### src/rtl/interp_pkg.sv
// Shared constants, coefficient table and helper functions for interp_fir_pipe.
//   Widths: IN_W input pixel, OUT_W output pixel, COEF_W signed coefficient,
//   PROD_W per-tap product, ACC_W tap-sum accumulator.
//   COEF_TABLE[phase][tap]: tap 0 is the oldest sample; each row sums to 2^SHIFT.
package interp_pkg;

  localparam int unsigned IN_W   = 8;
  localparam int unsigned OUT_W  = 8;
  localparam int unsigned COEF_W = 8;
  localparam int unsigned N_TAPS = 4;
  localparam int unsigned PHASES = 16;
  localparam int unsigned SHIFT  = 6;

  localparam int unsigned PH_W   = $clog2(PHASES);
  localparam int unsigned FILL_W = $clog2(N_TAPS + 1);
  localparam int unsigned PROD_W = IN_W + COEF_W + 1;
  localparam int unsigned ACC_W  = PROD_W + $clog2(N_TAPS);
  localparam int unsigned ROUND  = 1 << (SHIFT - 1);
  localparam int          PIX_MAX = (1 << OUT_W) - 1;

  // 1/16-sample chroma-style 4-tap interpolation rows, mirror-symmetric about phase 8.
  localparam int COEF_TABLE [PHASES][N_TAPS] = '{
    '{ 0, 64,  0,  0},
    '{-2, 62,  4,  0},
    '{-2, 58, 10, -2},
    '{-4, 56, 14, -2},
    '{-4, 54, 16, -2},
    '{-6, 52, 20, -2},
    '{-6, 46, 28, -4},
    '{-4, 42, 30, -4},
    '{-4, 36, 36, -4},
    '{-4, 30, 42, -4},
    '{-4, 28, 46, -6},
    '{-2, 20, 52, -6},
    '{-2, 16, 54, -4},
    '{-2, 14, 56, -4},
    '{-2, 10, 58, -2},
    '{ 0,  4, 62, -2}
  };

  // Per-stage pipeline tag.
  typedef struct packed {
    logic valid;
    logic eol;
  } pipe_tag_t;

  // Out-of-range phase codes fall back to the integer-position row.
  function automatic logic [PH_W-1:0] phase_sel(input logic [PH_W-1:0] ph);
    return (int'(ph) < int'(PHASES)) ? ph : '0;
  endfunction

  // Multiply by a constant coefficient as a sum of shifted copies of x.
  function automatic logic signed [PROD_W-1:0] shift_add_mult(input logic [IN_W-1:0] x,
                                                             input int coef);
    logic signed [PROD_W-1:0] acc;
    logic signed [PROD_W-1:0] xs;
    int mag;
    acc = '0;
    xs  = PROD_W'(x);
    mag = (coef < 0) ? -coef : coef;
    for (int b = 0; b < int'(COEF_W); b++) begin
      if (((mag >> b) & 1) != 0) acc = acc + (xs <<< b);
    end
    return (coef < 0) ? -acc : acc;
  endfunction

  // Saturate a signed filter result into the unsigned output pixel range.
  function automatic logic [OUT_W-1:0] clip_pix(input logic signed [ACC_W-1:0] r);
    if (int'(r) < 0) return '0;
    if (int'(r) > PIX_MAX) return '1;
    return r[OUT_W-1:0];
  endfunction

endpackage

### src/rtl/interp_coef_mult.sv
// Phase-selected constant multiplier for one filter tap (combinational).
//   pix    : window sample at this tap
//   phase  : coefficient row (already range-checked by the parent)
//   prod_c : signed product pix * COEF_TABLE[phase][TAP]
module interp_coef_mult
  import interp_pkg::*;
#(
  parameter int unsigned TAP = 0
) (
  input  logic [IN_W-1:0]          pix,
  input  logic [PH_W-1:0]          phase,
  output logic signed [PROD_W-1:0] prod_c
);

  logic signed [PROD_W-1:0] row_prod [PHASES];

  // One fixed shift-add network per phase; the phase only steers the result mux.
  for (genvar p = 0; p < int'(PHASES); p++) begin : g_phase
    assign row_prod[p] = shift_add_mult(pix, COEF_TABLE[p][TAP]);
  end

  assign prod_c = row_prod[phase];

endmodule

### src/rtl/interp_fir_pipe.sv
// Streaming N_TAPS fractional-sample interpolation filter with valid/ready flow.
//   clk, rst_n          : clock, async active-low reset
//   in_valid/in_ready   : input handshake (in_ready is the global pipeline enable)
//   in_pix, in_phase    : sample and coefficient row for the window it completes
//   in_sol, in_eol      : row start / row end markers
//   out_valid/out_ready : output handshake
//   out_pix, out_eol    : rounded, clipped result and the completing beat's eol
// Stages: 0 window shift, 1 per-tap products, 2 sum/round/shift, 3 clip.
module interp_fir_pipe
  import interp_pkg::*;
(
  input  logic             clk,
  input  logic             rst_n,
  input  logic             in_valid,
  output logic             in_ready,
  input  logic [IN_W-1:0]  in_pix,
  input  logic [PH_W-1:0]  in_phase,
  input  logic             in_sol,
  input  logic             in_eol,
  output logic             out_valid,
  input  logic             out_ready,
  output logic [OUT_W-1:0] out_pix,
  output logic             out_eol
);

  logic                     en;
  logic                     accept;
  logic [IN_W-1:0]          taps_q [N_TAPS];
  logic [FILL_W-1:0]        fill_q;
  logic [FILL_W-1:0]        fill_next;
  logic                     win_done;
  logic [PH_W-1:0]          ph0_q;
  pipe_tag_t                tag0_q;
  pipe_tag_t                tag1_q;
  pipe_tag_t                tag2_q;
  logic signed [PROD_W-1:0] prod_c [N_TAPS];
  logic signed [PROD_W-1:0] prod_q [N_TAPS];
  logic signed [ACC_W-1:0]  acc_c;
  logic signed [ACC_W-1:0]  r_q;

  // Whole pipe advances together; it only stalls when a result is waiting.
  assign en       = ~out_valid | out_ready;
  assign in_ready = en;
  assign accept   = in_valid & en;

  // Fill count after this beat: a row start counts only itself, otherwise saturate.
  always_comb begin
    fill_next = fill_q;
    if (in_sol) begin
      fill_next = FILL_W'(1);
    end else if (fill_q < FILL_W'(N_TAPS)) begin
      fill_next = fill_q + FILL_W'(1);
    end
  end

  assign win_done = (fill_next == FILL_W'(N_TAPS));

  // Stage 0: sliding window, newest sample enters at the top tap.
  always_ff @(posedge clk or negedge rst_n) begin
    if (!rst_n) begin
      for (int k = 0; k < int'(N_TAPS); k++) taps_q[k] <= '0;
      fill_q <= '0;
      ph0_q  <= '0;
      tag0_q <= '0;
    end else if (en) begin
      tag0_q.valid <= accept & win_done;
      if (accept) begin
        for (int k = 0; k < int'(N_TAPS) - 1; k++) taps_q[k] <= taps_q[k+1];
        taps_q[N_TAPS-1] <= in_pix;
        fill_q           <= fill_next;
        ph0_q            <= phase_sel(in_phase);
        tag0_q.eol       <= in_eol;
      end
    end
  end

  for (genvar k = 0; k < int'(N_TAPS); k++) begin : g_tap
    interp_coef_mult #(
      .TAP(k)
    ) u_mult (
      .pix   (taps_q[k]),
      .phase (ph0_q),
      .prod_c(prod_c[k])
    );
  end

  // Stage 1: register tap products.
  always_ff @(posedge clk or negedge rst_n) begin
    if (!rst_n) begin
      for (int k = 0; k < int'(N_TAPS); k++) prod_q[k] <= '0;
      tag1_q <= '0;
    end else if (en) begin
      for (int k = 0; k < int'(N_TAPS); k++) prod_q[k] <= prod_c[k];
      tag1_q <= tag0_q;
    end
  end

  // Tap sum with half-LSB rounding offset ahead of the normalising shift.
  always_comb begin
    acc_c = ACC_W'(ROUND);
    for (int k = 0; k < int'(N_TAPS); k++) acc_c = acc_c + ACC_W'(prod_q[k]);
  end

  // Stage 2: arithmetic shift floors negative sums.
  always_ff @(posedge clk or negedge rst_n) begin
    if (!rst_n) begin
      r_q    <= '0;
      tag2_q <= '0;
    end else if (en) begin
      r_q    <= acc_c >>> SHIFT;
      tag2_q <= tag1_q;
    end
  end

  // Stage 3: clip into the output pixel range.
  always_ff @(posedge clk or negedge rst_n) begin
    if (!rst_n) begin
      out_valid <= 1'b0;
      out_pix   <= '0;
      out_eol   <= 1'b0;
    end else if (en) begin
      out_valid <= tag2_q.valid;
      out_pix   <= clip_pix(r_q);
      out_eol   <= tag2_q.eol;
    end
  end

endmodule

### config.mk
export PLATFORM = ihp-sg13g2
export DESIGN_NAME = interp_fir_pipe
export DESIGN_NICKNAME = d
export VERILOG_FILES = /design/src/rtl/interp_pkg.sv /design/src/rtl/interp_coef_mult.sv /design/src/rtl/interp_fir_pipe.sv
export SDC_FILE = /design/constraint.sdc
export NUM_CORES = 1
export LEC_CHECK = 0
export BUFFER_PORTS_ARGS = -buffer_cell sg13g2_buf_2
export CAP_MARGIN = 20
export CELL_PAD_IN_SITES_DETAIL_PLACEMENT = 1
export CELL_PAD_IN_SITES_GLOBAL_PLACEMENT = 2
export CORE_ASPECT_RATIO = 0.75
export CORE_MARGIN = 25
export CORE_UTILIZATION = 44
export DETAILED_ROUTE_END_ITERATION = 7
export PLACE_DENSITY_LB_ADDON = 0.1
export SYNTH_ARGS = -nofsm -noshare
export SYNTH_HDL_FRONTEND = slang
export SYNTH_SLANG_ARGS = --single-unit
### constraint.sdc
create_clock -name clk -period 4.97 [get_ports clk]
set_clock_uncertainty 0.1 [all_clocks]
set_input_delay 0.2485 -clock clk [delete_from_list [all_inputs] [get_ports clk]]
set_output_delay 0.2485 -clock clk [all_outputs]
set_load 0.005 [all_outputs]
==> results of run 1 <==
path summary, 6_finish.rpt:
check                           startpoint         end  slack [ns]  cells past startpoint
worst max-delay path            taps_q[11]  prod_q[30]        1.17                     18
worst min-delay path             in_pix[2]   taps_q[2]        0.05                      2
worst max register to register  taps_q[11]  prod_q[30]        1.17                     18
worst min register to register  out_pix[1]  out_pix[1]        0.18                      2
max in group asynchronous            rst_n  taps_q[10]        3.64                      4
min in group asynchronous            rst_n  prod_q[45]        0.20                      1
sequential cells by signal (all words and copies together) (netlist names):
register,cells
prod_q,48
taps_q,32
r_q,13
out_pix,8
ph0_q,4
fill_q,3
tag0_q,2
tag1_q,2
tag2_q,2
out_eol,1
out_valid,1
stage by stage:
step	utilization (%)	hold slack (ns)	cell area [µm²]	std cells
after floorplan	-	0.162	37300	3235
after global placement	42.8	0.170	35800	3205
after detailed placement	42.8	0.175	35800	3205
after CTS	45.7	0.000920	38300	3277
after global routing	45.7	0.0246	38300	3277
final	45.7	0.0529	38300	3277
layer usage:
layer   vias to the layer above  routed length (µm)  GRT usage, %
Metal5                        -                 898         0.245
Metal4                       53                4960         0.410
Metal3                      822               61900          24.4
Metal2                    11700               54200          29.0
Metal1                    11400                   -             -
cells by family after synthesis:
| logic type | Yosys count | share of synthesized area, % |
|---|---|---|
| AND/OR/NAND/NOR | 1183 | 26.8 |
| AO/OA/AOI/OAI | 1081 | 29.4 |
| buffers and inverters | 525 | 13.4 |
| XOR/XNOR | 237 | 9.23 |
| flip-flops | 116 | 15.3 |
| multiplexers | 93 | 5.97 |
cell usage in the layout, fill, tap and decap left out, drive strengths merged, types with 38 or more instances in the layout:
cell    netlist  layout
o21ai       479     479
buf         437     456
nand2       372     372
nor2        336     336
a21oi       319     319
xnor2       201     201
dfrbpq      116     116
a221oi      107     107
inv          88     100
a22oi        99      99
nand3        94      94
nor3         82      82
a21o         77      77
mux2         66      66
and2         52      52
nand2b       50      50
nor2b        39      39
or2          38      38
critical path, delay by kind of cell (launching register included):
family | cells | cell delay, ns
AOI/OAI and AO/OA | 6 | 1.02
and+or+nand+nor | 7 | 1.00
xor gates and xnor gates | 1 | 0.35
buffers and inverters | 4 | 0.92
DFF | 1 | 0.28
cell type report:
cell class                 instances  area [µm²]  share of cell area [%]
clock inverter                    12        65.3                   0.171
sequential                       116        5680                    14.9
timing repair buffer             418        3180                    8.32
clock buffer                      49        2220                    5.81
multi-input combinational       2594       26600                    69.5
inverter                          88         504                    1.32
repair_timing:
item,4_1_cts,5_1_grt
resized for setup,0,0
hold endpoints to repair,11,0
hold buffers,11,0
==> flow_summary_export.csv, run 1 <==
group,metric,value,unit
outcome,status,"finished, violations left",
outcome,violations,"max-fanout violations",
setup_path,slowest_stage,"a221oi_1",
placed_design,gp_congestion,0.537,
setup_path,worst_setup_path_start_kind,"register",
synthesis,yosysMostFrequentCell,"o21ai_1",
detailed_routing,firstDrtPassIters,5,
die,nWellTaps,0,
detailed_routing,ant_nets,0,
synthesis,synth_ff_type,"dfrbpq_1",
global_routing,grt_antenna_before_repair,0,
detailed_routing,wirelength,122,mm
min_path,hp-class,"primary input to register",
setup_path,crit_top_cell,"buf_1",
die,num_rows,66,
sta,rsz0062_at_grt,"no",
setup_path,crit_chain,"buf_1 > buf_1 > buf_1 > a21oi_1 > nor3_1 > a21o_1 > xnor2_1 > nand2_1 > nand2_1 > buf_1 > a21oi_1 > a221oi_1 > nor2_1 > a22oi_1 > and4_1 > or4_1 > nand4_1 > o21ai_1",
setup_path,path_max_fanout,8,
synthesis,yosysTopAreaCellShare,15.3,%
sta,drv_fanout,1,
clock_network,numClockSinks,116,
synthesis,synth_nets,3253,
detailed_routing,post_drt_wl_per_cell,37.2,µm
sta,fmax,263,MHz
placed_design,place_ws,1.28,ns
global_routing,grt_pass1_vias,24500,
die,dieArea,0.117,mm²
clock_network,cts_tree,"built",
synthesis,syn_avg_cell_area,11.5,µm²
final_layout,num-fill-cells,6410,
clock_network,cts_buffers,49,
setup_path,critPathArrivalTime,3.87,ns
sta,setup_viol,0,
final_layout,antenna_cells,0,
synthesis,ys_types,40,
global_routing,grt_overflow,0,
synthesis,synth_area_leader_cell,"dfrbpq_1",
synthesis,synth_cells,3235,
clock_network,htreeDepth,5,
flow_run,drv_cap,0,
placed_design,dp_hpwl,98.6,mm
global_routing,grt_usage,13.4,%
global_routing,grt_pass1_wl,183,mm
final_layout,drive_gt1_share,4.24,%
clock_network,clkTransAtPathRegs,0.02,ns
sta,maxSlewViolCount,0,
die,fp.dieW,386,µm
detailed_routing,drc,0,
synthesis,yosysWarnings,1,
clock_network,cts_setup_buffers,0,
synthesis,synth_commonest_cells,"479 x o21ai_1, 365 x nand2_1, 320 x nor2_1",
sta,finalWorstSetupSlack,1.17,ns
synthesis,netlist_area,0.0373,mm²
sta,hold_viol,0,
die,core,0.0837,mm²
placed_design,portBuffers,28,
setup_path,cp-end-kind,"register",
sta,relSlewSlack,72.6,%
setup_path,critPathKind,"register to register",
setup_path,required,5.04,ns
synthesis,synth-seq-cells,116,
detailed_routing,via_per_inst,7.32,
synthesis,synthTopCellsByArea,"dfrbpq_1 15%, o21ai_1 12%, xnor2_1 7.8%",
detailed_routing,vias,24000,
setup_path,critPathMaxStageDelay,0.46,ns
die,ios,29,
detailed_routing,dr.first_iter.drc_count,1771,
die,die_h,302,µm
final_layout,synthToLayoutAreaGrowth,2.67,%
clock_network,cts.path.max_buffers,3,
sta,post-route-min-period,3.80,ns
final_layout,finalNetCount,3285,
sta,tns,0,ns
sta,worst_slew_pin_slew,0.686,ns
synthesis,ys_seq_area_share,15.3,%
clock_network,clk_latency,0.30,ns
global_routing,grt_max_degree,17,
sta,final.period_utilization,76.5,%
die,initial_core_util,44.5,%
clock_network,root_buffer,"buf_16",
Power of run 1 is left out: the tool's default activity adds up to more than one toggle a clock period on the data nets, which glitch-free logic cannot reach.
==> inputs of run 2 (changes only) <==
--- a/config.mk
+++ b/config.mk
@@ -11,7 +11,7 @@
 export CELL_PAD_IN_SITES_GLOBAL_PLACEMENT = 2
 export CORE_ASPECT_RATIO = 0.75
 export CORE_MARGIN = 25
-export CORE_UTILIZATION = 44
+export CORE_UTILIZATION = 37
 export DETAILED_ROUTE_END_ITERATION = 7
 export PLACE_DENSITY_LB_ADDON = 0.1
 export SYNTH_ARGS = -nofsm -noshare
==> constraint.sdc (replaced) <==
create_clock -name clk -period 3.4 [get_ports clk]
set_clock_uncertainty 0.1 [all_clocks]
set_input_delay 0.17 -clock clk [delete_from_list [all_inputs] [get_ports clk]]
set_output_delay 0.17 -clock clk [all_outputs]
set_load 0.005 [all_outputs]
==> run 2 against run 1 <==
Effect of this change:
- hold slack improved by 0.13 ns
- die area up 16%
- final area grew 2.1%
- first-iteration DRC count down 8.4%
- critical path type unchanged
- cell count up 2.7%
- routed wire length is 5.0% higher
- utilization is 6.5 points lower
- critical path depth rose by 1
- the flow still finishes with violations (max-fanout violations)
- global-route usage is 1.4 points lower
- fmax increased by 16%
- sequential cell count unchanged
- setup slack got worse by 1.0 ns
==> flow_summary_export.csv, run 2 (synthesized netlist as in run 1, its figures left out) <==
group,metric,value,unit
final_layout,drive_gt1_share,5.38,%
global_routing,grt_pass1_wl,190,mm
clock_network,cts_buffers,49,
die,num_rows,72,
final_layout,stdcell_count,3365,
detailed_routing,firstDrtPassIters,5,
sta,worst_slew_pin_slew,0.573,ns
sta,final.period_utilization,96.5,%
clock_network,cts_tree,"built",
setup_path,slowest_stage,"dfrbpq_1",
final_layout,finalNetCount,3373,
detailed_routing,wirelength,128,mm
placed_design,place_ws,0.0974,ns
detailed_routing,dr_wl_metal3,67.9,mm
detailed_routing,dr.first_iter.drc_count,1623,
setup_path,critPathMaxStageDelay,0.25,ns
setup_path,required,3.46,ns
sta,post-route-min-period,3.28,ns
final_layout,num-fill-cells,7688,
setup_path,path_max_fanout,7,
setup_path,critPathKind,"register to register",
clock_network,numClockSinks,116,
die,die_h,325,µm
detailed_routing,drc,0,
clock_network,cts.path.max_buffers,3,
detailed_routing,metal4_length,3.37,mm
sta,hold_viol,0,
detailed_routing,via_per_inst,7.17,
setup_path,crit_family,"compound AO/OA/AOI/OAI gates",
global_routing,grt_usage,12.1,%
detailed_routing,vias,24100,
sta,tns,0,ns
setup_path,crit_chain,"buf_2 > buf_1 > and3_1 > o21ai_1 > nand3_1 > buf_1 > buf_1 > o21ai_1 > nand3_1 > o21ai_1 > a221oi_1 > buf_2 > buf_1 > or3_1 > nand4_1 > nand4_1 > a21oi_1 > o21ai_1 > a21oi_1",
min_path,hp-class,"register to register",
die,initial_core_util,37.4,%
sta,relSlewSlack,77.2,%
placed_design,dpl.cell_count,3266,
die,dieArea,0.135,mm²
detailed_routing,post_drt_wl_per_cell,38.1,µm
die,ios,29,
sta,fmax,305,MHz
die,fp.dieW,416,µm
setup_path,cp-end-kind,"register",
final_layout,synthToLayoutAreaGrowth,4.84,%
clock_network,htreeDepth,5,
sta,holdWs,0.179,ns
clock_network,clk_latency,0.30,ns
final_layout,largest_reg_flops,48,
clock_network,root_buffer,"buf_16",
final_layout,antenna_cells,0,
outcome,violations,"max-fanout violations",
clock_network,clkTransAtPathRegs,0.03,ns
final_layout,layout_commonest_cell,"o21ai_1",
final_layout,regMostFlops,"prod_q",
global_routing,grt_max_degree,17,
placed_design,portBuffers,28,
final_layout,reg.largest.list,"prod_q: 48 flops, taps_q: 32 flops, r_q: 13 flops",
sta,finalWorstSetupSlack,0.119,ns
setup_path,worst_setup_path_start_kind,"register",
sta,setup_viol,0,
detailed_routing,wl_metal2,56.6,mm
placed_design,dp_hpwl,106,mm
setup_path,worst-path-buf-inv,6,
global_routing,grt_overflow,0,
die,nWellTaps,0,
final_layout,layout_common_cells,"479 x o21ai_1, 422 x buf_1, 365 x nand2_1",
placed_design,gp_congestion,0.550,
flow_run,drv_cap,0,
global_routing,grt_antenna_before_repair,0,
detailed_routing,ant_nets,0,
setup_path,critPathArrivalTime,3.34,ns
sta,drv_fanout,1,
sta,rsz0062_at_grt,"yes",
global_routing,grt_pass1_vias,24900,
outcome,status,"finished, violations left",
sta,maxSlewViolCount,0,
die,core,0.0995,mm²
==> run 2: worst paths after layout <==
check	end	cells past startpoint	startpoint	slack, ns
worst max-delay path	prod_q[27]	19	taps_q[9]	0.12
worst max register to register	prod_q[27]	19	taps_q[9]	0.12
min in group asynchronous	taps_q[5]	2	rst_n	0.38
max in group asynchronous	taps_q[28]	5	rst_n	1.86
worst min-delay path	out_pix[4]	2	out_pix[4]	0.18
worst min register to register	out_pix[4]	2	out_pix[4]	0.18
==> run 2: final cells by class <==
type                       instances  area, µm²  area share, %
inverter                          88        504           1.29
clock inverter                    12       65.3          0.167
sequential                       116       5680           14.5
clock buffer                      49       2220           5.69
multi-input combinational       2594      26600           68.1
timing repair buffer             506       3980           10.2
==> run 2: per-stage QoR <==
stage	instance area, µm²	utilization, %
after floorplan	37300	-
after CTS	38900	39.1
after detailed placement	36300	36.5
after global placement	36300	36.5
after global routing	39100	39.2
final	39100	39.2
==> run 2: per-layer routing <==
metal	up-vias	global-route usage [%]	part of all wire [%]
Metal3	654	23.3	53
Metal5	-	0	0.24
Metal2	11900	24.8	44
Metal1	11600	-	-
Metal4	28	0.129	2.6
==> run 2: worst register-to-register path, stage delays in order (launching register included) <==
cell and delay, ns:
dfrbpq_1 0.25, buf_2 0.15, buf_1 0.15, and3_1 0.16, o21ai_1 0.19, nand3_1 0.22, buf_1 0.14, buf_1 0.15
o21ai_1 0.12, nand3_1 0.15, o21ai_1 0.21, a221oi_1 0.18, buf_2 0.13, buf_1 0.13, or3_1 0.16, nand4_1 0.05
nand4_1 0.17, a21oi_1 0.19, o21ai_1 0.09, a21oi_1 0.07
==> run 2: timing repair <==
item                       4_1_cts  5_1_grt
hold buffers                    17        0
hold endpoints to repair        20        0
pin swaps                        1        8
resized for setup                0        7
setup buffers                    2       19
setup endpoints to repair        1        6
Power of run 2 is left out for the same reason.
==> inputs of run 3 (changes only) <==
--- a/config.mk
+++ b/config.mk
@@ -11,7 +11,7 @@
 export CELL_PAD_IN_SITES_GLOBAL_PLACEMENT = 2
 export CORE_ASPECT_RATIO = 0.75
 export CORE_MARGIN = 25
-export CORE_UTILIZATION = 37
+export CORE_UTILIZATION = 44
 export DETAILED_ROUTE_END_ITERATION = 7
 export PLACE_DENSITY_LB_ADDON = 0.1
 export SYNTH_ARGS = -nofsm -noshare
==> constraint.sdc (replaced) <==
create_clock -name clk -period 4 [get_ports clk]
set_clock_uncertainty 0.1 [all_clocks]
set_input_delay 0.2 -clock clk [delete_from_list [all_inputs] [get_ports clk]]
set_output_delay 0.2 -clock clk [all_outputs]
set_load 0.005 [all_outputs]
==> run 3 against run 2 <==
Effect of this change:
- the flow still finishes with violations (max-fanout violations)
- non-clock buffer count down 67
- critical endpoint unchanged
- register-to-register slack better by 0.26 ns
- largest cell class unchanged
- first-iteration DRC count up 12%
==> flow_summary_export.csv, run 3 (synthesized netlist as in run 1, its figures left out) <==
group,metric,value,unit
detailed_routing,dr_wl_metal3,63.8,mm
die,die_h,302,µm
detailed_routing,vias,24200,
setup_path,crit_top_cell,"a21oi_1",
final_layout,largest_reg_flops,48,
sta,maxSlewViolCount,0,
clock_network,cts_buffers,49,
die,nWellTaps,0,
sta,tns,0,ns
die,dieArea,0.117,mm²
min_path,hp-class,"primary input to register",
final_layout,num-fill-cells,6418,
global_routing,grt_overflow,0,
detailed_routing,drc,0,
placed_design,gp_congestion,0.565,
outcome,status,"finished, violations left",
final_layout,finalNetCount,3306,
detailed_routing,wirelength,124,mm
final_layout,synthToLayoutAreaGrowth,3.20,%
clock_network,cts_setup_buffers,0,
final_layout,drive_gt1_share,4.40,%
die,ios,29,
setup_path,worst_setup_path_start_kind,"register",
clock_network,numClockSinks,116,
final_layout,layout_common_cells,"479 x o21ai_1, 390 x buf_1, 365 x nand2_1",
final_layout,regMostFlops,"prod_q",
setup_path,critPathKind,"register to register",
global_routing,grt_usage,13.6,%
setup_path,slowest_stage,"o21ai_1",
final_layout,final_util,45.9,%
clock_network,htreeDepth,5,
detailed_routing,via_per_inst,7.33,
die,core,0.0837,mm²
outcome,violations,"max-fanout violations",
detailed_routing,wl_metal2,54.4,mm
setup_path,required,4.07,ns
setup_path,cp-end-kind,"register",
die,initial_core_util,44.5,%
sta,fmax,276,MHz
setup_path,critPathArrivalTime,3.69,ns
sta,worst_slew_pin_slew,0.656,ns
setup_path,crit_chain,"buf_1 > a21o_1 > a21oi_1 > o21ai_1 > nand3_1 > xnor2_1 > o21ai_1 > nand2_2 > a221oi_1 > a21o_1 > mux2_1 > a21oi_1 > or2_1 > a221oi_1 > a21oi_1",
clock_network,clkTransAtPathRegs,0.02,ns
clock_network,root_buffer,"buf_16",
sta,post-route-min-period,3.62,ns
detailed_routing,ant_nets,0,
clock_network,cts.path.max_buffers,3,
setup_path,path_max_fanout,8,
setup_path,critPathMaxStageDelay,0.41,ns
sta,rsz0062_at_grt,"no",
placed_design,portBuffers,28,
flow_run,drv_cap,0,
global_routing,grt_pass1_vias,24600,
sta,relSlewSlack,73.8,%
global_routing,grt_pass1_wl,185,mm
clock_network,post_cts_resize_count,0,
die,fp.dieW,386,µm
sta,setup_viol,0,
detailed_routing,firstDrtPassIters,5,
placed_design,dp_hpwl,101,mm
clock_network,clk_latency,0.31,ns
final_layout,antenna_cells,0,
detailed_routing,metal4_length,5.33,mm
sta,hold_viol,0,
final_layout,reg.largest.list,"prod_q: 48 flops, taps_q: 32 flops, r_q: 13 flops",
detailed_routing,post_drt_wl_per_cell,37.7,µm
global_routing,grt_antenna_before_repair,0,
clock_network,cts_tree,"built",
final_layout,layout_commonest_cell,"o21ai_1",
sta,final.period_utilization,90.5,%
global_routing,grt_max_degree,17,
die,num_rows,66,
detailed_routing,dr.first_iter.drc_count,1821,
sta,drv_fanout,1,
==> run 3: cell types whose count changed in the layout (fill, tap and decap cells not counted), sizes merged <==
cell,change
dlygate4sd3,-2
buf,-65
==> run 3: worst paths after layout <==
check / start / to / slack, ns / cells after the start
setup / recovery: taps_q[9] / prod_q[27] / 0.38 / 15
hold / removal: out_ready / tag0_q[1] / 0.13 / 4
setup reg to reg: taps_q[9] / prod_q[27] / 0.38 / 15
hold reg to reg: out_pix[1] / out_pix[1] / 0.18 / 2
max in group asynchronous: rst_n / out_pix[5] / 2.72 / 5
min in group asynchronous: rst_n / taps_q[16] / 0.16 / 1
==> run 3: worst max-delay path: cells and delay by family, from the launching register on <==
kind                   cells  cell delay, ns
AO/OA/AOI/OAI              9            1.79
XOR/XNOR                   1            0.31
buffers and inverters      1            0.23
flip-flops                 1            0.31
multiplexers               1            0.14
AND/OR/NAND/NOR            3            0.58
==> run 3: metrics by stage <==
step	hold slack, ns	setup WS (ns)	cells	instance area (µm²)
floorplan	0.162	1.59	3235	37300
global placement	0.170	0.637	3222	35900
detailed placement	0.176	0.573	3222	35900
CTS	0.0355	0.540	3298	38500
global route	0.0666	0.169	3298	38500
finish	0.131	0.381	3298	38500
==> run 3: metal layers <==
| layer | global-route usage [%] | part of all wire [%] |
|---|---|---|
| Metal2 | 29.1 | 44 |
| Metal3 | 25.1 | 51 |
| Metal4 | 0.391 | 4.3 |
| Metal5 | 0.204 | 0.66 |
==> run 3: cell type report <==
class | count | area (µm²) | share of cell area, %
clock buffers | 49 | 2220 | 5.78
inverters | 88 | 504 | 1.31
clock inverters | 12 | 65.3 | 0.170
multi-input cells | 2594 | 26600 | 69.2
repair buffers | 439 | 3380 | 8.80
flip-flops and latches | 116 | 5680 | 14.8
==> run 3: what timing repair did <==
| item | CTS | global route |
|---|---|---|
| hold buffers | 15 | 0 |
| endpoints found under the setup margin | 0 | 0 |
| hold endpoints to repair | 16 | 0 |
Power of run 3 is left out for the same reason.
